Note: the PDK is modified. The flow below ran on IHP SG13G2 with a modified .lib file, in which the cells' delays, pin capacitances and power were randomly rescaled. The results are therefore not those of the original IHP SG13G2. The other PDK files (.lef, .gds, wire RC) are unchanged.

$ cat src/rtl/regfile_wb_arbiter.sv
// Two-requester (ALU, load) writeback arbiter sharing the single register-file write port.
// Define WB_RR_ARB_EN for round-robin arbitration; otherwise loads have fixed priority over ALU.
module regfile_wb_arbiter #(
   parameter int DATA_W     = 64,
   parameter int FIFO_DEPTH = 2
) (
   input  logic              i_clk,
   input  logic              i_rst_n,
   input  logic              i_AluValid,
   output logic              o_AluReady,
   input  logic [4:0]        i_AluRd,
   input  logic [DATA_W-1:0] i_AluData,
   input  logic              i_MemValid,
   output logic              o_MemReady,
   input  logic [4:0]        i_MemRd,
   input  logic [DATA_W-1:0] i_MemData,
   output logic              o_RegWrite,
   output logic [4:0]        o_WriteReg,
   output logic [DATA_W-1:0] o_WriteData,
   output logic [31:0]       o_PendingMask,
   output logic              o_Idle
);
   localparam int PTR_W = $clog2(FIFO_DEPTH);
   localparam int CNT_W = PTR_W + 1;

   // Index 0 is the ALU requester, index 1 the load requester.
   logic              in_valid  [2];
   logic [4:0]        in_rd     [2];
   logic [DATA_W-1:0] in_data   [2];
   logic              ready     [2];
   logic              head_vld  [2];
   logic [4:0]        head_rd   [2];
   logic [DATA_W-1:0] head_data [2];
   logic [1:0]        grant;

   logic              reg_write_q, reg_write_d;
   logic [4:0]        write_reg_q, write_reg_d;
   logic [DATA_W-1:0] write_data_q, write_data_d;

   assign in_valid[0] = i_AluValid;
   assign in_rd[0]    = i_AluRd;
   assign in_data[0]  = i_AluData;
   assign in_valid[1] = i_MemValid;
   assign in_rd[1]    = i_MemRd;
   assign in_data[1]  = i_MemData;

   for (genvar gi = 0; gi < 2; gi++) begin : g_fifo
      logic [4:0]        rd_mem   [FIFO_DEPTH];
      logic [DATA_W-1:0] data_mem [FIFO_DEPTH];
      logic [PTR_W-1:0]  wptr_q, wptr_d, rptr_q, rptr_d, off;
      logic [CNT_W-1:0]  cnt_q, cnt_d;
      logic              push;
      logic [31:0]       pend;

      assign ready[gi]     = (cnt_q != CNT_W'(FIFO_DEPTH));
      // Writes to x0 complete the handshake but are never queued.
      assign push          = in_valid[gi] && ready[gi] && (in_rd[gi] != 5'd0);
      assign head_vld[gi]  = (cnt_q != '0);
      assign head_rd[gi]   = rd_mem[rptr_q];
      assign head_data[gi] = data_mem[rptr_q];

      always_comb begin
         wptr_d = wptr_q + PTR_W'(push);
         rptr_d = rptr_q + PTR_W'(grant[gi]);
         cnt_d  = cnt_q + CNT_W'(push) - CNT_W'(grant[gi]);
      end

      always_ff @(posedge i_clk or negedge i_rst_n) begin
         if (!i_rst_n) begin
            wptr_q <= '0;
            rptr_q <= '0;
            cnt_q  <= '0;
         end else begin
            wptr_q <= wptr_d;
            rptr_q <= rptr_d;
            cnt_q  <= cnt_d;
         end
      end

      always_ff @(posedge i_clk) begin
         if (push) begin
            rd_mem[wptr_q]   <= in_rd[gi];
            data_mem[wptr_q] <= in_data[gi];
         end
      end

      // An entry is live when its distance from the read pointer is below the count.
      always_comb begin
         pend = '0;
         off  = '0;
         for (int e = 0; e < FIFO_DEPTH; e++) begin
            off = PTR_W'(e) - rptr_q;
            if (CNT_W'(off) < cnt_q) pend[rd_mem[e]] = 1'b1;
         end
      end
   end

`ifdef WB_RR_ARB_EN
   logic rr_alu_last_q, rr_alu_last_d;

   always_comb begin
      grant         = {head_vld[1], head_vld[0]};
      rr_alu_last_d = rr_alu_last_q;
      if (head_vld[0] && head_vld[1]) begin
         grant         = rr_alu_last_q ? 2'b10 : 2'b01;
         rr_alu_last_d = !rr_alu_last_q;
      end
   end

   // Reset to "ALU granted last" so the first contended grant goes to loads.
   always_ff @(posedge i_clk or negedge i_rst_n) begin
      if (!i_rst_n) rr_alu_last_q <= 1'b1;
      else          rr_alu_last_q <= rr_alu_last_d;
   end
`else
   always_comb begin
      grant = {head_vld[1], head_vld[0] && !head_vld[1]};
   end
`endif

   always_comb begin
      reg_write_d  = |grant;
      write_reg_d  = write_reg_q;
      write_data_d = write_data_q;
      if (grant[1]) begin
         write_reg_d  = head_rd[1];
         write_data_d = head_data[1];
      end else if (grant[0]) begin
         write_reg_d  = head_rd[0];
         write_data_d = head_data[0];
      end
   end

   always_ff @(posedge i_clk or negedge i_rst_n) begin
      if (!i_rst_n) begin
         reg_write_q  <= 1'b0;
         write_reg_q  <= '0;
         write_data_q <= '0;
      end else begin
         reg_write_q  <= reg_write_d;
         write_reg_q  <= write_reg_d;
         write_data_q <= write_data_d;
      end
   end

   assign o_AluReady    = ready[0];
   assign o_MemReady    = ready[1];
   assign o_RegWrite    = reg_write_q;
   assign o_WriteReg    = write_reg_q;
   assign o_WriteData   = write_data_q;
   assign o_PendingMask = (g_fifo[0].pend | g_fifo[1].pend
                          | (reg_write_q ? (32'd1 << write_reg_q) : 32'd0)) & ~32'd1;
   assign o_Idle        = !head_vld[0] && !head_vld[1] && !reg_write_q;
endmodule
$ cat config.mk
export PLATFORM = ihp-sg13g2
export DESIGN_NAME = regfile_wb_arbiter
export DESIGN_NICKNAME = d
export VERILOG_FILES = /design/src/rtl/regfile_wb_arbiter.sv
export SDC_FILE = /design/constraint.sdc
export NUM_CORES = 1
export LEC_CHECK = 0
export ABC_CLOCK_PERIOD_IN_PS = 1500
export BUFFER_PORTS_ARGS = -buffer_cell sg13g2_buf_1
export CORE_MARGIN = 20
export CORE_UTILIZATION = 52
export CTS_CLUSTER_DIAMETER = 80
export DETAILED_ROUTE_END_ITERATION = 6
export GPL_ROUTABILITY_DRIVEN = 0
export LIB_FILES = /design/modified/sg13g2_stdcell_typ_1p20V_25C.lib
export PLACE_DENSITY_LB_ADDON = 0.12
export RECOVER_POWER = 50
export REMOVE_ABC_BUFFERS = 1
export SLEW_MARGIN = 25
export SYNTH_ARGS = -nofsm -noshare
export SYNTH_HDL_FRONTEND = slang
export SYNTH_SLANG_ARGS = --single-unit
$ cat constraint.sdc
create_clock -name i_clk -period 1.5 [get_ports i_clk]
set_input_delay 0.075 -clock i_clk [delete_from_list [all_inputs] [get_ports i_clk]]
set_output_delay 0.075 -clock i_clk [all_outputs]
set_load 0.05 [all_outputs]
$ cat ihp-sg13g2_excerpts/config.mk
# Some lines of ihp-sg13g2/config.mk
# A value set with ?= is a default, which the design's own settings replace.
export DONT_USE_CELLS += \
sg13g2_lgcp_1 \
sg13g2_sighold \
sg13g2_slgcp_1 \
sg13g2_dfrbp_2
export IO_PLACER_V ?= Metal2
export IO_PLACER_H ?= Metal3
export MIN_ROUTING_LAYER    ?= Metal2
export MAX_ROUTING_LAYER    ?= Metal5
$ cat ihp-sg13g2_excerpts/tech.lef
# Some lines of ihp-sg13g2/lef/sg13g2_tech.lef
LAYER Metal1
  TYPE ROUTING ;
  DIRECTION HORIZONTAL ;
  PITCH 0.42 ;
  WIDTH 0.16 ;
END Metal1
LAYER Metal2
  TYPE ROUTING ;
  DIRECTION VERTICAL ;
  PITCH 0.48 ;
  WIDTH 0.20 ;
END Metal2
LAYER Metal3
  TYPE ROUTING ;
  DIRECTION HORIZONTAL ;
  PITCH 0.42 ;
  WIDTH 0.20 ;
END Metal3
LAYER Metal4
  TYPE ROUTING ;
  DIRECTION VERTICAL ;
  PITCH 0.48 ;
  WIDTH 0.20 ;
END Metal4
LAYER Metal5
  TYPE ROUTING ;
  DIRECTION HORIZONTAL ;
  PITCH 0.42 ;
  WIDTH 0.20 ;
END Metal5
# Some lines of ihp-sg13g2/lef/sg13g2_stdcell.lef
SITE CoreSite
  CLASS CORE ;
  SIZE 0.48 BY 3.78 ;
END CoreSite
$ cat ihp-sg13g2_excerpts/setRC.tcl
# Some lines of ihp-sg13g2/setRC.tcl
# kohm/um and pF/um, for estimates until the routed wires are extracted.
set_layer_rc -layer Metal2 -resistance 2.53519E-03 -capacitance 1.69121E-04
set_layer_rc -layer Metal3 -resistance 1.54329E-03 -capacitance 1.82832E-04
set_layer_rc -layer Metal4 -resistance 6.31424E-04 -capacitance 1.66454E-04
set_layer_rc -layer Metal5 -resistance 6.84051E-04 -capacitance 8.57431E-05
set_wire_rc -signal -resistance 2.07259E-03 -capacitance 1.73072E-04
set_wire_rc -clock -resistance 2.48603E-03 -capacitance 1.44812E-04
$ cat ihp-sg13g2_excerpts/modified/cells.lib
/* Modified .lib (not the original IHP SG13G2 values) */
/* An excerpt, not the whole library; the values are the modified ones that the flow read. It holds,
   for a selection of cell families, the type with the most total area after synthesis (run 1). Some
   cells of the worst setup path after layout (run 1) are included. Some of that path's arcs have
   their delay table, with only the index points near the path's slews and loads. Where several
   tables fit an arc's edges, the slowest sets its delay; tables that set no delay on this path are
   left out. Further tables are examples, with their first few index points only. Everything else is
   left out. */
/* /design/modified/sg13g2_stdcell_typ_1p20V_25C.lib (modified) */
library (sg13g2_stdcell_typ_1p20V_25C) {
  delay_model : table_lookup;
  capacitive_load_unit (1,pf);
  leakage_power_unit : "1pW";
  time_unit : "1ns";
  voltage_unit : "1V";
  nom_voltage : 1.2;
  power_lut_template (POWER_7x7ds1) {
    variable_1 : input_transition_time;
    variable_2 : total_output_net_capacitance;
  }
  lu_table_template (TIMING_DELAY_7x7ds1) {
    variable_1 : input_net_transition;
    variable_2 : total_output_net_capacitance;
  }
  power_lut_template (passive_POWER_7x1ds1) {
    variable_1 : input_transition_time;
  }
  cell (sg13g2_a21oi_1) {
    area : 9.072;
    cell_leakage_power : 133.938;
    pin (Y) {
      direction : "output";
      function : "!((A1*A2)+B1)";
    }
    pin (A1) {
      direction : "input";
      capacitance : 0.00328517;
    }
    pin (A2) {
      direction : "input";
      capacitance : 0.00332394;
    }
    pin (B1) {
      direction : "input";
      capacitance : 0.00313734;
    }
  }
  cell (sg13g2_a22oi_1) {
    area : 10.8486;
    pin (Y) {
      direction : "output";
      function : "!((A1*A2)+(B1*B2))";
      timing () {
        related_pin : "B1";
        timing_sense : negative_unate;
        timing_type : combinational;
        when : "(A1 * !A2)";
        cell_fall (TIMING_DELAY_7x7ds1) {
          index_1 ("0.0186, 0.0966");
          index_2 ("0.001, 0.0234");
          values ( \
            "0.0502906, 0.169629", \
            "0.0832946, 0.217312" \
          );
        }
      }
    }
    pin (A1) {
      direction : "input";
      capacitance : 0.00338293;
    }
    pin (A2) {
      direction : "input";
      capacitance : 0.0033743;
    }
    pin (B1) {
      direction : "input";
      capacitance : 0.00331128;
    }
    pin (B2) {
      direction : "input";
      capacitance : 0.00328678;
    }
  }
  cell (sg13g2_and2_1) {
    area : 9.072;
    cell_leakage_power : 90.8226;
    pin (X) {
      direction : "output";
      function : "(A*B)";
      timing () {
        related_pin : "A";
        timing_sense : positive_unate;
        timing_type : combinational;
        cell_rise (TIMING_DELAY_7x7ds1) {
          index_1 ("0.0186, 0.0966");
          index_2 ("0.001, 0.0234");
          values ( \
            "0.0709383, 0.144538", \
            "0.105381, 0.180022" \
          );
        }
      }
    }
    pin (A) {
      direction : "input";
      capacitance : 0.00279682;
    }
    pin (B) {
      direction : "input";
      capacitance : 0.00278973;
    }
  }
  cell (sg13g2_buf_8) {
    area : 23.5872;
    cell_leakage_power : 616.494;
    pin (X) {
      direction : "output";
      function : "A";
      timing () {
        related_pin : "A";
        timing_sense : positive_unate;
        timing_type : combinational;
        cell_rise (TIMING_DELAY_7x7ds1) {
          index_1 ("0.0966, 0.174, 0.3294");
          index_2 ("0.001, 0.1872");
          values ( \
            "0.10492, 0.187818", \
            "0.132469, 0.217567", \
            "0.172305, 0.262401" \
          );
        }
      }
    }
    pin (A) {
      direction : "input";
      capacitance : 0.0115638;
    }
  }
  cell (sg13g2_dfrbpq_1) {
    area : 48.9888;
    cell_leakage_power : 290.994;
    pin (Q) {
      direction : "output";
      function : "IQ";
      timing () {
        related_pin : "CLK";
        timing_sense : non_unate;
        timing_type : rising_edge;
        cell_rise (TIMING_DELAY_7x7ds1) {
          index_1 ("0.0186, 0.0966");
          index_2 ("0.001, 0.0234");
          values ( \
            "0.192264, 0.272514", \
            "0.238476, 0.319433" \
          );
        }
      }
    }
    pin (CLK) {
      direction : "input";
      capacitance : 0.00276968;
      internal_power () {
        rise_power (passive_POWER_7x1ds1) {
          index_1 ("0.0186, 0.0966, 0.174");
          values ( \
            "0.0086165, 0.00831519, 0.00833578" \
          );
        }
      }
    }
    pin (D) {
      direction : "input";
      capacitance : 0.00141962;
    }
    pin (RESET_B) {
      direction : "input";
      capacitance : 0.00508666;
    }
    ff (IQ,IQN) {
      clear : "RESET_B'";
      clocked_on : "CLK";
      next_state : "D";
    }
  }
  cell (sg13g2_inv_1) {
    area : 5.4432;
    cell_leakage_power : 74.9738;
    pin (Y) {
      direction : "output";
      function : "!(A)";
      timing () {
        related_pin : "A";
        timing_sense : negative_unate;
        timing_type : combinational;
        cell_rise (TIMING_DELAY_7x7ds1) {
          index_1 ("0.0186, 0.0966, 0.174");
          index_2 ("0.001, 0.0234");
          values ( \
            "0.0335205, 0.138382", \
            "0.0649284, 0.207628", \
            "0.0806187, 0.262479" \
          );
        }
      }
    }
    pin (A) {
      direction : "input";
      capacitance : 0.00266673;
    }
  }
  cell (sg13g2_mux2_1) {
    area : 18.144;
    cell_leakage_power : 248.802;
    pin (X) {
      direction : "output";
      function : "(!S*A0)+(S*A1)";
      timing () {
        related_pin : "A0";
        timing_sense : positive_unate;
        timing_type : combinational;
        cell_rise (TIMING_DELAY_7x7ds1) {
          index_1 ("0.0186, 0.0966");
          index_2 ("0.001, 0.0234");
          values ( \
            "0.093315, 0.176728", \
            "0.135262, 0.219067" \
          );
        }
      }
      internal_power () {
        related_pin : "S";
        rise_power (POWER_7x7ds1) {
          index_1 ("0.0186, 0.0966, 0.174");
          index_2 ("0.001, 0.0234");
          values ( \
            "0.0110737, 0.011538", \
            "0.0109622, 0.011403", \
            "0.0109242, 0.0112786" \
          );
        }
      }
    }
    pin (A0) {
      direction : "input";
      capacitance : 0.0035591;
    }
    pin (A1) {
      direction : "input";
      capacitance : 0.0036923;
    }
    pin (S) {
      direction : "input";
      capacitance : 0.0064644;
    }
  }
  cell (sg13g2_nand2_1) {
    area : 7.2576;
    cell_leakage_power : 72.3086;
    pin (Y) {
      direction : "output";
      function : "!(A*B)";
      internal_power () {
        related_pin : "B";
        rise_power (POWER_7x7ds1) {
          index_1 ("0.0186, 0.0966");
          index_2 ("0.001, 0.0234, 0.039");
          values ( \
            "0.00153452, 0.00165058, 0.00163117", \
            "0.00141451, 0.0015435, 0.00154758" \
          );
        }
      }
    }
    pin (A) {
      direction : "input";
      capacitance : 0.00282821;
    }
    pin (B) {
      direction : "input";
      capacitance : 0.00291856;
    }
  }
  cell (sg13g2_nand3_1) {
    area : 9.072;
    pin (Y) {
      direction : "output";
      function : "!(A*B*C)";
      timing () {
        related_pin : "C";
        timing_sense : negative_unate;
        timing_type : combinational;
        cell_rise (TIMING_DELAY_7x7ds1) {
          index_1 ("0.0966, 0.174, 0.3294");
          index_2 ("0.001, 0.0234");
          values ( \
            "0.106834, 0.241494", \
            "0.137154, 0.303093", \
            "0.177595, 0.400659" \
          );
        }
      }
    }
    pin (A) {
      direction : "input";
      capacitance : 0.00282217;
    }
    pin (B) {
      direction : "input";
      capacitance : 0.0029493;
    }
    pin (C) {
      direction : "input";
      capacitance : 0.00291959;
    }
  }
  cell (sg13g2_nor2b_1) {
    area : 9.072;
    cell_leakage_power : 95.0883;
    pin (Y) {
      direction : "output";
      function : "!(A+!B_N)";
      timing () {
        related_pin : "B_N";
        timing_sense : positive_unate;
        timing_type : combinational;
        cell_rise (TIMING_DELAY_7x7ds1) {
          index_1 ("0.0186, 0.0966, 0.174");
          index_2 ("0.001, 0.0234");
          values ( \
            "0.132998, 0.375918", \
            "0.195044, 0.438422", \
            "0.23493, 0.478643" \
          );
        }
      }
    }
    pin (A) {
      direction : "input";
      capacitance : 0.00350818;
    }
    pin (B_N) {
      direction : "input";
      capacitance : 0.00271912;
    }
  }
  cell (sg13g2_o21ai_1) {
    area : 9.072;
    cell_leakage_power : 98.7792;
    pin (Y) {
      direction : "output";
      function : "!((A1+A2)*B1)";
      timing () {
        related_pin : "A1";
        timing_sense : negative_unate;
        timing_type : combinational;
        cell_rise (TIMING_DELAY_7x7ds1) {
          index_1 ("0.0186, 0.0966, 0.174");
          index_2 ("0.001, 0.0234, 0.039");
          values ( \
            "0.082215, 0.275061, 0.40711", \
            "0.117278, 0.314919, 0.447317", \
            "0.140077, 0.349031, 0.481913" \
          );
        }
      }
    }
    pin (A1) {
      direction : "input";
      capacitance : 0.00401214;
    }
    pin (A2) {
      direction : "input";
      capacitance : 0.00397531;
    }
    pin (B1) {
      direction : "input";
      capacitance : 0.00381946;
    }
  }
  cell (sg13g2_or2_1) {
    area : 9.072;
    cell_leakage_power : 67.788;
    pin (X) {
      direction : "output";
      function : "(A+B)";
      timing () {
        related_pin : "A";
        timing_sense : positive_unate;
        timing_type : combinational;
        cell_rise (TIMING_DELAY_7x7ds1) {
          index_1 ("0.0186, 0.0966");
          index_2 ("0.001, 0.0234, 0.039");
          values ( \
            "0.0958234, 0.20798, 0.281816", \
            "0.159002, 0.272048, 0.345974" \
          );
        }
      }
    }
    pin (A) {
      direction : "input";
      capacitance : 0.00261688;
    }
    pin (B) {
      direction : "input";
      capacitance : 0.00243495;
    }
  }
  cell (sg13g2_tiehi) {
    area : 7.2576;
    cell_leakage_power : 38.3236;
    pin (L_HI) {
      direction : "output";
      function : "1";
    }
  }
  cell (sg13g2_xnor2_1) {
    area : 14.5152;
    cell_leakage_power : 237.616;
    pin (Y) {
      direction : "output";
      function : "!(A^B)";
      timing () {
        related_pin : "A";
        timing_sense : non_unate;
        timing_type : combinational;
        cell_rise (TIMING_DELAY_7x7ds1) {
          index_1 ("0.0186, 0.0966, 0.174");
          index_2 ("0.001, 0.0234, 0.039");
          values ( \
            "0.069083, 0.236747, 0.350961", \
            "0.104061, 0.2776, 0.392276", \
            "0.12579, 0.312886, 0.428553" \
          );
        }
      }
    }
    pin (A) {
      direction : "input";
      capacitance : 0.00511583;
    }
    pin (B) {
      direction : "input";
      capacitance : 0.00463036;
    }
  }
}
Results with the modified .lib:
Cells and area after synthesis (run 1), for the excerpt's cell types

Instances and area:

| cell type        | number | area of all instances (sq um) |
|---|---|---|
| dfrbpq_1         | 354    | 17342.0 |
| mux2_1           | 399    | 7239.5 |
| nand2_1          | 113    | 820.1 |
| a21oi_1          | 82     | 743.9 |
| nor2b_1          | 81     | 734.8 |
| o21ai_1          | 71     | 644.1 |
| a22oi_1          | 59     | 640.1 |
| buf_8            | 18     | 424.6 |
| nand3_1          | 40     | 362.9 |
| and2_1           | 15     | 136.1 |
| inv_1            | 14     | 76.2 |
| or2_1            | 6      | 54.4 |
| xnor2_1          | 2      | 29.0 |
| tiehi            | 1      | 7.3 |
| other types (21) | 160    | 1711.0 |
| all cells        | 1415   | 30965.9 |

Worst setup path after layout (run 1), arc by arc

With extracted wires. A load is pins plus wire; the timer also models wire resistance, so a delay can differ from the table's value at that load.

Path kind: flip-flop to output port
Clock arrival at the launching flip-flop: 0.4134 ns

Arcs:

| cell type | arc      | edges        | input wire delay (ns) | input transition (ns) | load capacitance (pF) | cell delay (ns) | arrival at the output (ns) |
|---|---|---|---|---|---|---|---|
| dfrbpq_1  | CLK -> Q | rise -> rise | 0.0000                | 0.0301                | 0.0219                | 0.2739          | 0.6873 |
| nor2b_1   | B_N -> Y | rise -> rise | 0.0002                | 0.1179                | 0.0138                | 0.3444          | 1.0319 |
| nor2b_2   | B_N -> Y | rise -> rise | 0.0002                | 0.2466                | 0.0081                | 0.3337          | 1.3658 |
| buf_2     | A -> X   | rise -> rise | 0.0001                | 0.1332                | 0.0185                | 0.1483          | 1.5141 |
| a22oi_1   | B1 -> Y  | rise -> fall | 0.0002                | 0.0572                | 0.0066                | 0.0985          | 1.6128 |
| nand3_1   | C -> Y   | fall -> rise | 0.0001                | 0.1103                | 0.0132                | 0.1886          | 1.8015 |
| buf_8     | A -> X   | rise -> rise | 0.0002                | 0.1460                | 0.0536                | 0.1459          | 1.9476 |

Data arrival time: 1.9485 ns
Required time: 1.4250 ns
Slack: -0.5235 ns

Results with the modified .lib:
==> results.py, run 1 <==
metrics = {
    "placed_design": {
        "dpl.hpwl_um": 50700,
        "io_buffers": 245,
        "pre_cts_ws_ns": -0.353,
    },
    "worst_setup_path": {
        "end_kind": "primary output",
        "required_ns": 1.42,
        "arrival_ns": 1.95,
        "r2r-end": "g_fifo[0].data_mem[1][32]",
        "reg2regPathDepth": 8,
        "cp-start-kind": "register",
        "r2r_start": "g_fifo[0].cnt_q[0]",
        "timing.critical_path.from": "g_fifo[0].rd_mem[0][4]",
        "path_max_fanout": 4,
        "crit_end": "o_PendingMask[18]",
        "path_class": "register to primary output",
        "r2r_slack_ns": -0.16,
    },
    "sta": {
        "rsz0062_at_grt": "yes",
        "relSlewSlack_pct": 82.9,
        "setup_ws_ns": -0.524,
        "setup_viol": 354,
        "finalClockSkew_ns": 0.0181,
        "drv_fanout": 0,
        "worstMarginPinSlew_ns": 0.429,
        "layout_min_cycle_time_ns": 2.02,
        "period_share_pct": 135,
        "slew_violations": 0,
        "finalHoldViolations": 0,
        "fmax_mhz": 494,
    },
    "cts": {
        "cts_tree": "built",
        "clk_path_buf_depth": 3,
        "cts_buffers": 54,
        "htreeDepth": 3,
        "cts_sinks": 354,
        "root_buffer": "buf_8",
        "clk_latency_ns": 0.42,
        "path_clk_slew_ns": 0.03,
    },
    "layout": {
        "finalNetCount": 2513,
        "syn2layout_area_growth_pct": 42.6,
        "drive_gt1_share_pct": 17.3,
        "antenna_cells": 0,
    },
    "logic_synthesis": {
        "syn_inst": 1415,
        "syn_area_per_cell_um2": 21.9,
        "ys_seq_area_share_pct": 56.0,
        "netlist_area_mm2": 0.0310,
        "netlist_top_cells_area": "dfrbpq_1, mux2_1, nand2_1, a21oi_1, nor2b_1",
        "yosysWarnings": 1,
        "yosysTopAreaCellShare_pct": 56.0,
        "ys_types": 35,
        "synth-seq-cells": 354,
        "synth_top_area_cell": "dfrbpq_1",
    },
    "floorplanning": {
        "tap-cell-count": 0,
        "coreArea_mm2": 0.0581,
        "initial_core_util_pct": 53.3,
        "io_pins": 247,
        "die_width_um": 284,
        "core.rowCount": 63,
        "die_height_um": 284,
        "die_area_mm2": 0.0807,
    },
    "detailed_routing": {
        "vias_per_cell": 5.59,
        "wl_per_cell_um": 28.0,
        "firstDrtPassIters": 5,
        "drc_errors": 0,
        "num_vias": 13260,
        "metal4RoutedLength_um": 2190,
        "wl_metal3_um": 29000,
        "totalWireLength_um": 66500,
        "drtIter0Drc": 589,
        "ant_nets": 0,
        "wl_metal2_um": 35200,
    },
    "min_path": {
        "min_from": "i_AluRd[3]",
        "min_path_cells": 3,
        "min_path_type": "primary input to register",
    },
    "global_route": {
        "antenna_found_initial": 0,
        "grt_overflow": 0,
        "track_usage_pct": 10.6,
        "grt_max_degree": 9,
        "grt_pass1_vias": 14301,
        "grt_pass1_wl_um": 102000,
    },
    "pwr": {
        "ir_drop_v": 0.0153,
        "p_leak_nw": 971,
        "power_mw": 37.7,
        "p_per_area_mw_per_mm2": 855,
    },
    "status": {
        "violations": "negative setup slack",
        "status": "finished with violations",
    },
    "job": {
        "max-cap-violations": 0,
    },
}
worst min path at each step:
| stage | end | slack, ns |
|---|---|---|
| global route | g_fifo[1].rd_mem[1][1] | 0.007 |
| global placement | g_fifo[0].data_mem[0][61] | 0.32 |
| detailed placement | g_fifo[0].data_mem[0][37] | 0.33 |
| CTS | g_fifo[1].data_mem[0][26] | 0.005 |
| finish | g_fifo[0].rd_mem[0][3] | 0.03 |
| floorplan | g_fifo[0].cnt_q[0] | 0.19 |
Yosys cell counts:
master	n
mux2_1	399
dfrbpq_1	354
nand2_1	113
a21oi_1	82
nor2b_1	81
o21ai_1	71
a22oi_1	59
buf_1	58
nand3_1	40
buf_8	18
nand2b_1	16
and2_1	15
inv_1	14
nor2_1	12
buf_4	11
mux2_2	10
nor3_1	9
buf_2	8
nor3_2	8
and3_1	7
or2_1	6
nand4_1	5
a21oi_2	3
a21o_1	2
buf_16	2
nand3b_1	2
xnor2_1	2
inv_4	1
nor2_2	1
nor2b_2	1
or3_2	1
or4_1	1
tiehi	1
tielo	1
xor2_1	1
worst max-delay path, cell delays in order (launching register included):
cell	delay [ns]
dfrbpq_1	0.27
nor2b_1	0.34
nor2b_2	0.33
buf_2	0.15
a22oi_1	0.10
nand3_1	0.19
buf_8	0.15
flip-flops by register name, indices dropped and copies added, names as in the netlist:
register         count
o_WriteData         64
o_RegWrite           1
g_fifo.cnt_q         4
g_fifo.rd_mem       20
g_fifo.data_mem    256
o_WriteReg           5
g_fifo.rptr_q        2
g_fifo.wptr_q        2
repair_timing:
| action | CTS | global route |
|---|---|---|
| hold endpoints to repair | 256 | 2 |
| gates resized for setup | 201 | 40 |
| setup buffers | 44 | 13 |
| endpoints found under the setup margin | 366 | 383 |
| hold buffers | 128 | 1 |
| pin swaps | 35 | 20 |
through the flow:
step,util [%],setup TNS (ns),instance area (um2),cells,hold slack [ns]
2_1_floorplan,-,-1442.15,31800,1593,0.194
3_3_place_gp,64.7,-73.84,37600,2135,0.323
3_5_place_dp,64.7,-83.86,37600,2135,0.326
4_1_cts,75.6,-34.54,43900,2363,0.00492
5_1_grt,76.0,-71.72,44100,2374,0.00659
6_report,76.0,-39.14,44100,2374,0.0263
report_power, final:
group / internal (mW) / switching [mW]
logic: 7.51 / 7.71
registers: 14.0 / 1.67
clock network: 3.83 / 3.01
layer usage:
metal   GRT usage, %  share of wire, %
Metal2          26.4                53
Metal5        0.0255              0.28
Metal4         0.267               3.3
Metal3          16.9                44
final cells by class:
type	count	area [um2]
sequential	354	17400
fill	2245	13900
multi-input combinational	947	12600
timing repair buffer	722	9670
clock buffer	58	2410
tie	277	2010
inverter	15	96.2
clock inverter	1	7.26
kinds of logic (layout without fill, tap and decap cells):
kind of cell / Yosys count / count (layout) / synth area share [%]
XOR/XNOR: 3 / 3 / 0.141
AND/OR/NAND/NOR: 318 / 318 / 8.96
multiplexers: 409 / 409 / 24.0
AO/OA/AOI/OAI: 217 / 217 / 6.77
buffers and inverters: 112 / 796 / 4.05
flip-flops: 354 / 354 / 56.0
other: 2 / 277 / 0.0469
placed cells by master, fill, tap and decap left out:
cell type,Yosys,layout
mux2_1,399,399
dfrbpq_1,354,345
buf_1,58,337
tiehi,1,276
dlygate4sd3_1,0,129
buf_8,18,106
buf_2,8,106
buf_16,2,84
nand2_1,113,82
nor2b_1,81,74
a21oi_1,82,71
o21ai_1,71,71
a22oi_1,59,59
nand3_1,40,40
nand2_2,0,31
buf_4,11,18
and2_1,15,15
nand2b_1,16,14
a21oi_2,3,14
nor3_2,8,10
mux2_2,10,10
inv_1,14,9
nor2_1,12,9
dfrbpq_2,0,9
nor2b_2,1,8
and3_1,7,7
nor3_1,9,7
inv_2,0,6
or2_1,6,6
nand4_1,5,5
nor2_2,1,4
nand2b_2,0,2
a21o_1,2,2
nand3b_1,2,2
xnor2_1,2,2
inv_4,1,1
or4_1,1,1
or3_2,1,1
xor2_1,1,1
tielo,1,1
(Power assumes the default switching activity.)
==> run 2, diff against run 1 <==
--- a/config.mk
+++ b/config.mk
@@ -13,7 +13,7 @@
 export DETAILED_ROUTE_END_ITERATION = 6
 export GPL_ROUTABILITY_DRIVEN = 0
 export LIB_FILES = /design/modified/sg13g2_stdcell_typ_1p20V_25C.lib
-export PLACE_DENSITY_LB_ADDON = 0.12
+export PLACE_DENSITY = 0.77
 export RECOVER_POWER = 50
 export REMOVE_ABC_BUFFERS = 1
 export SLEW_MARGIN = 25
Results with the modified .lib:
==> results.py, run 2 (synthesis results as in run 1) <==
metrics = {
    "worst_setup_path": {
        "r2r-end": "g_fifo[1].data_mem[0][49]",
        "arrival_ns": 2.00,
        "r2r_slack_ns": -0.14,
        "path_max_fanout": 8,
        "path_class": "register to primary output",
        "reg2regPathDepth": 8,
        "cp-start-kind": "register",
        "r2r_start": "g_fifo[1].cnt_q[0]",
        "end_kind": "primary output",
        "required_ns": 1.42,
    },
    "sta": {
        "fmax_mhz": 482,
        "layout_min_cycle_time_ns": 2.07,
        "period_share_pct": 138,
        "relSlewSlack_pct": 80.8,
        "drv_fanout": 0,
        "setup_viol": 306,
        "setup_ws_ns": -0.573,
        "finalClockSkew_ns": 0.0117,
        "fin_setup_tns_ns": -29.55,
        "finalHoldViolations": 0,
        "slew_violations": 0,
        "worstMarginPinSlew_ns": 0.481,
        "rsz0062_at_grt": "yes",
    },
    "layout": {
        "fillers": 2025,
        "layout_common_cells": "mux2_1, dfrbpq_1, buf_1",
        "syn2layout_area_growth_pct": 43.2,
        "drive_gt1_share_pct": 16.5,
        "design_area_mm2": 0.0443,
        "largest_register": "g_fifo.data_mem",
        "antenna_cells": 0,
        "final_common_cell": "mux2_1",
        "finalNetCount": 2473,
        "largest_reg_flops": 256,
    },
    "floorplanning": {
        "io_pins": 247,
        "die_height_um": 284,
        "core.rowCount": 63,
        "die_area_mm2": 0.0807,
        "die_width_um": 284,
        "coreArea_mm2": 0.0581,
        "initial_core_util_pct": 53.3,
        "tap-cell-count": 0,
    },
    "detailed_routing": {
        "firstDrtPassIters": 5,
        "ant_nets": 0,
        "totalWireLength_um": 74000,
        "drc_errors": 0,
        "num_vias": 13943,
        "vias_per_cell": 5.97,
        "wl_per_cell_um": 31.7,
        "drtIter0Drc": 899,
    },
    "placed_design": {
        "pre_cts_ws_ns": -0.383,
        "dpl.hpwl_um": 50700,
        "io_buffers": 245,
        "place_area_mm2": 0.0372,
    },
    "cts": {
        "clk_latency_ns": 0.41,
        "htreeDepth": 3,
        "cts_buffers": 54,
        "clk_path_buf_depth": 3,
        "path_clk_slew_ns": 0.03,
        "cts_tree": "built",
        "root_buffer": "buf_8",
        "cts_sinks": 354,
    },
    "global_route": {
        "grt_max_degree": 9,
        "grt_pass1_vias": 14075,
        "grt_overflow": 0,
        "antenna_found_initial": 0,
        "track_usage_pct": 11.2,
        "grt_pass1_wl_um": 105000,
    },
    "pwr": {
        "ir_drop_v": 0.0201,
        "power_mw": 38.6,
        "p_per_area_mw_per_mm2": 872,
        "p_leak_nw": 1000,
    },
    "status": {
        "status": "finished with violations",
        "violations": "negative setup slack",
    },
    "min_path": {
        "min_path_cells": 3,
        "hold-path-endpoint": "g_fifo[1].rd_mem[0][0]",
        "min_from": "i_MemRd[0]",
        "min_path_type": "primary input to register",
    },
    "job": {
        "max-cap-violations": 0,
    },
}
run 2: cell types whose count changed in the layout (fill, tap and decap cells not counted), sizes merged:
| cell | delta |
|---|---|
| buf | -40 |
| dlygate4sd3 | +2 |
run 2: how the worst max path moves through the flow:
stage | startpoint | endpoint | slack (ns) | cells past startpoint
6_report | g_fifo[1].rptr_q | o_PendingMask[1] | -0.57 | 9
5_1_grt | g_fifo[1].rptr_q | o_PendingMask[13] | -0.69 | 8
4_1_cts | g_fifo[1].rptr_q | o_PendingMask[6] | -0.56 | 6
3_5_place_dp | i_MemRd[3] | g_fifo[1].data_mem[0][53] | -0.38 | 8
3_3_place_gp | i_MemRd[3] | g_fifo[1].data_mem[0][23] | -0.35 | 8
2_1_floorplan | g_fifo[0].cnt_q[0] | o_Idle | -6.54 | 3
run 2: what timing repair did:
action / in CTS / in global routing
resized for setup: 84 / 193
setup buffers: 27 / 27
hold endpoints to repair: 260 / 0
hold buffers: 131 / 0
pin swaps: 47 / 43
endpoints found under the setup margin: 328 / 372
run 2: cell type report:
type / instances / area, um2 / share of cell area, %
flip-flops and latches: 354 / 17400 / 39.2
multi-input cells: 947 / 12600 / 28.4
repair buffers: 682 / 9860 / 22.2
clock buffers: 60 / 2410 / 5.44
tie cells: 277 / 2010 / 4.53
inverters: 15 / 96.2 / 0.217
clock inverters: 1 / 10.9 / 0.0246
run 2: per-layer routing:
layer | wire, um | track usage (%)
Metal2 | 40100 | 28.9
Metal3 | 29700 | 16.6
Metal4 | 4000 | 0.448
Metal5 | 136 | 0
run 2: per-stage QoR:
step,utilization [%],hold WS (ns),instances
6_report,76.4,0.0471,2336
2_1_floorplan,-,0.194,1593
3_3_place_gp,64.0,0.322,2094
3_5_place_dp,64.0,0.326,2094
5_1_grt,76.4,0.0131,2336
4_1_cts,73.5,0.0255,2313
run 2: critical path, stage by stage, from the launching register on:
cell and delay, ns:
dfrbpq_2 0.24, buf_1 0.10, a21oi_2 0.18, buf_2 0.16, nor3_2 0.07, buf_4 0.14, buf_1 0.10, a22oi_1 0.10
nand3_1 0.31, buf_8 0.19
run 2: report_power, final:
| part | switching [mW] | internal, mW | total, mW |
|---|---|---|---|
| Combinational | 8.08 | 7.84 | 15.9 |
| Sequential | 1.88 | 14.0 | 15.9 |
| Clock | 3.03 | 3.81 | 6.84 |
| Total | 13.0 | 25.7 | 38.6 |
==> run 3, diff against run 2 <==
--- a/config.mk
+++ b/config.mk
@@ -14,7 +14,6 @@
 export GPL_ROUTABILITY_DRIVEN = 0
 export LIB_FILES = /design/modified/sg13g2_stdcell_typ_1p20V_25C.lib
 export PLACE_DENSITY = 0.77
-export RECOVER_POWER = 50
 export REMOVE_ABC_BUFFERS = 1
 export SLEW_MARGIN = 25
 export SYNTH_ARGS = -nofsm -noshare
Results with the modified .lib:
==> results.py, run 3 (synthesis results as in run 1) <==
metrics = {
    "detailed_routing": {
        "wl_metal2_um": 40400,
        "wl_per_cell_um": 31.7,
        "totalWireLength_um": 74000,
        "vias_per_cell": 5.98,
        "ant_nets": 0,
        "wl_metal3_um": 29800,
        "drtIter0Drc": 925,
        "drc_errors": 0,
        "num_vias": 13965,
        "metal4RoutedLength_um": 3700,
        "firstDrtPassIters": 5,
    },
    "floorplanning": {
        "initial_core_util_pct": 53.3,
        "tap-cell-count": 0,
        "die_width_um": 284,
        "io_pins": 247,
        "core.rowCount": 63,
        "die_area_mm2": 0.0807,
        "die_height_um": 284,
        "coreArea_mm2": 0.0581,
    },
    "global_route": {
        "grt_max_degree": 9,
        "grt_pass1_wl_um": 105000,
        "track_usage_pct": 11.2,
        "grt_overflow": 0,
        "grt_pass1_vias": 14075,
        "antenna_found_initial": 0,
    },
    "cts": {
        "htreeDepth": 3,
        "cts_buffers": 54,
        "clk_path_buf_depth": 3,
        "cts_sinks": 354,
        "cts_tree": "built",
        "root_buffer": "buf_8",
        "clk_latency_ns": 0.41,
        "path_clk_slew_ns": 0.03,
    },
    "sta": {
        "relSlewSlack_pct": 80.7,
        "rsz0062_at_grt": "yes",
        "layout_min_cycle_time_ns": 2.08,
        "slew_violations": 0,
        "worstMarginPinSlew_ns": 0.484,
        "setup_viol": 309,
        "fmax_mhz": 480,
        "setup_ws_ns": -0.582,
        "drv_fanout": 0,
        "finalClockSkew_ns": 0.0113,
        "period_share_pct": 139,
        "finalHoldViolations": 0,
    },
    "worst_setup_path": {
        "arrival_ns": 2.01,
        "end_kind": "primary output",
        "cp_cell_sequence": "buf_1, a21oi_2, buf_2, nor3_2, buf_4, nand2_2, nand4_1, buf_8",
        "required_ns": 1.42,
        "path_max_fanout": 8,
        "path_class": "register to primary output",
        "cp_slowest_cell": "nand4_1",
        "cp-start-kind": "register",
        "critPathMaxStageDelay_ns": 0.41,
    },
    "layout": {
        "fin_cells": 2336,
        "finalNetCount": 2473,
        "antenna_cells": 0,
        "syn2layout_area_growth_pct": 43.3,
        "final_common_cell": "mux2_1",
        "largest_register": "g_fifo.data_mem",
        "drive_gt1_share_pct": 17.0,
        "layout_common_cells": "mux2_1, dfrbpq_1, buf_1",
        "largest_reg_flops": 256,
    },
    "status": {
        "violations": "negative setup slack",
        "status": "finished with violations",
    },
    "pwr": {
        "power_mw": 38.7,
        "p_per_area_mw_per_mm2": 871,
        "p_leak_nw": 1000,
        "ir_drop_v": 0.0201,
    },
    "placed_design": {
        "dpl.hpwl_um": 50700,
        "dpl.cell_count": 2094,
        "io_buffers": 245,
    },
    "min_path": {
        "min_path_type": "primary input to register",
    },
    "job": {
        "max-cap-violations": 0,
    },
}
-- run 3: changes by cell type in the layout (fill, tap and decap cells not counted) --
cell and change:
buf_1 -11, buf_2 +7, buf_4 +3, buf_8 +1
-- run 3: metal layers --
metal	GRT usage (%)	part of all wire [%]
Metal2	28.9	55
Metal3	16.6	40
Metal4	0.448	5.0
Metal5	0	0.15
-- run 3: stage by stage --
stage               worst slack (ns)  TNS [ns]  hold slack [ns]  utilization, %  area (um2)
floorplan                      -6.54  -1442.15            0.194               -       31800
global placement              -0.349    -47.67            0.322            64.0       37200
detailed placement            -0.383    -65.95            0.326            64.0       37200
CTS                           -0.562    -26.44           0.0255            73.5       42700
global route                  -0.691    -61.72           0.0131            76.4       44400
finish                        -0.582    -28.83           0.0464            76.4       44400
-- run 3: timing repair --
item,4_1_cts,5_1_grt
hold endpoints to repair,260,0
cloned,0,0
resized for setup,84,193
pin swaps,47,43
setup endpoints to repair,328,372
hold buffers,131,0
setup buffers,27,27
-- run 3: final cells by class --
class | instances | area, um2
clock buffer | 60 | 2410
clock inverter | 1 | 10.9
fill | 2014 | 13700
inverter | 15 | 96.2
multi-input combinational | 947 | 12600
sequential | 354 | 17400
tie | 277 | 2010
timing repair buffer | 682 | 9910
-- run 3: critical path: cells and delay by family, from the launching register on --
family	cells	cell delay, ns
buf+inv	4	0.64
flops	1	0.24
compound gates	1	0.18
simple gates	3	0.54
-- run 3: final timing paths --
check	from	depth (start not counted)	end	slack (ns)
setup / recovery	g_fifo[1].rptr_q	8	o_PendingMask[5]	-0.58
hold / removal	i_MemRd[0]	3	g_fifo[1].rd_mem[0][0]	0.05
setup reg to reg	g_fifo[1].cnt_q[0]	8	g_fifo[1].data_mem[0][49]	-0.13
hold reg to reg	g_fifo[0].wptr_q	1	g_fifo[0].wptr_q	0.37
max in group asynchronous	i_rst_n	3	o_WriteData[63]	0.90
min in group asynchronous	i_rst_n	1	o_WriteData[9]	0.24
-- run 3: power breakdown --
part           total, mW  switching [mW]  internal [mW]
sequential          15.9            1.88           14.0
combinational       15.9            8.08           7.85
clock               6.85            3.03           3.81
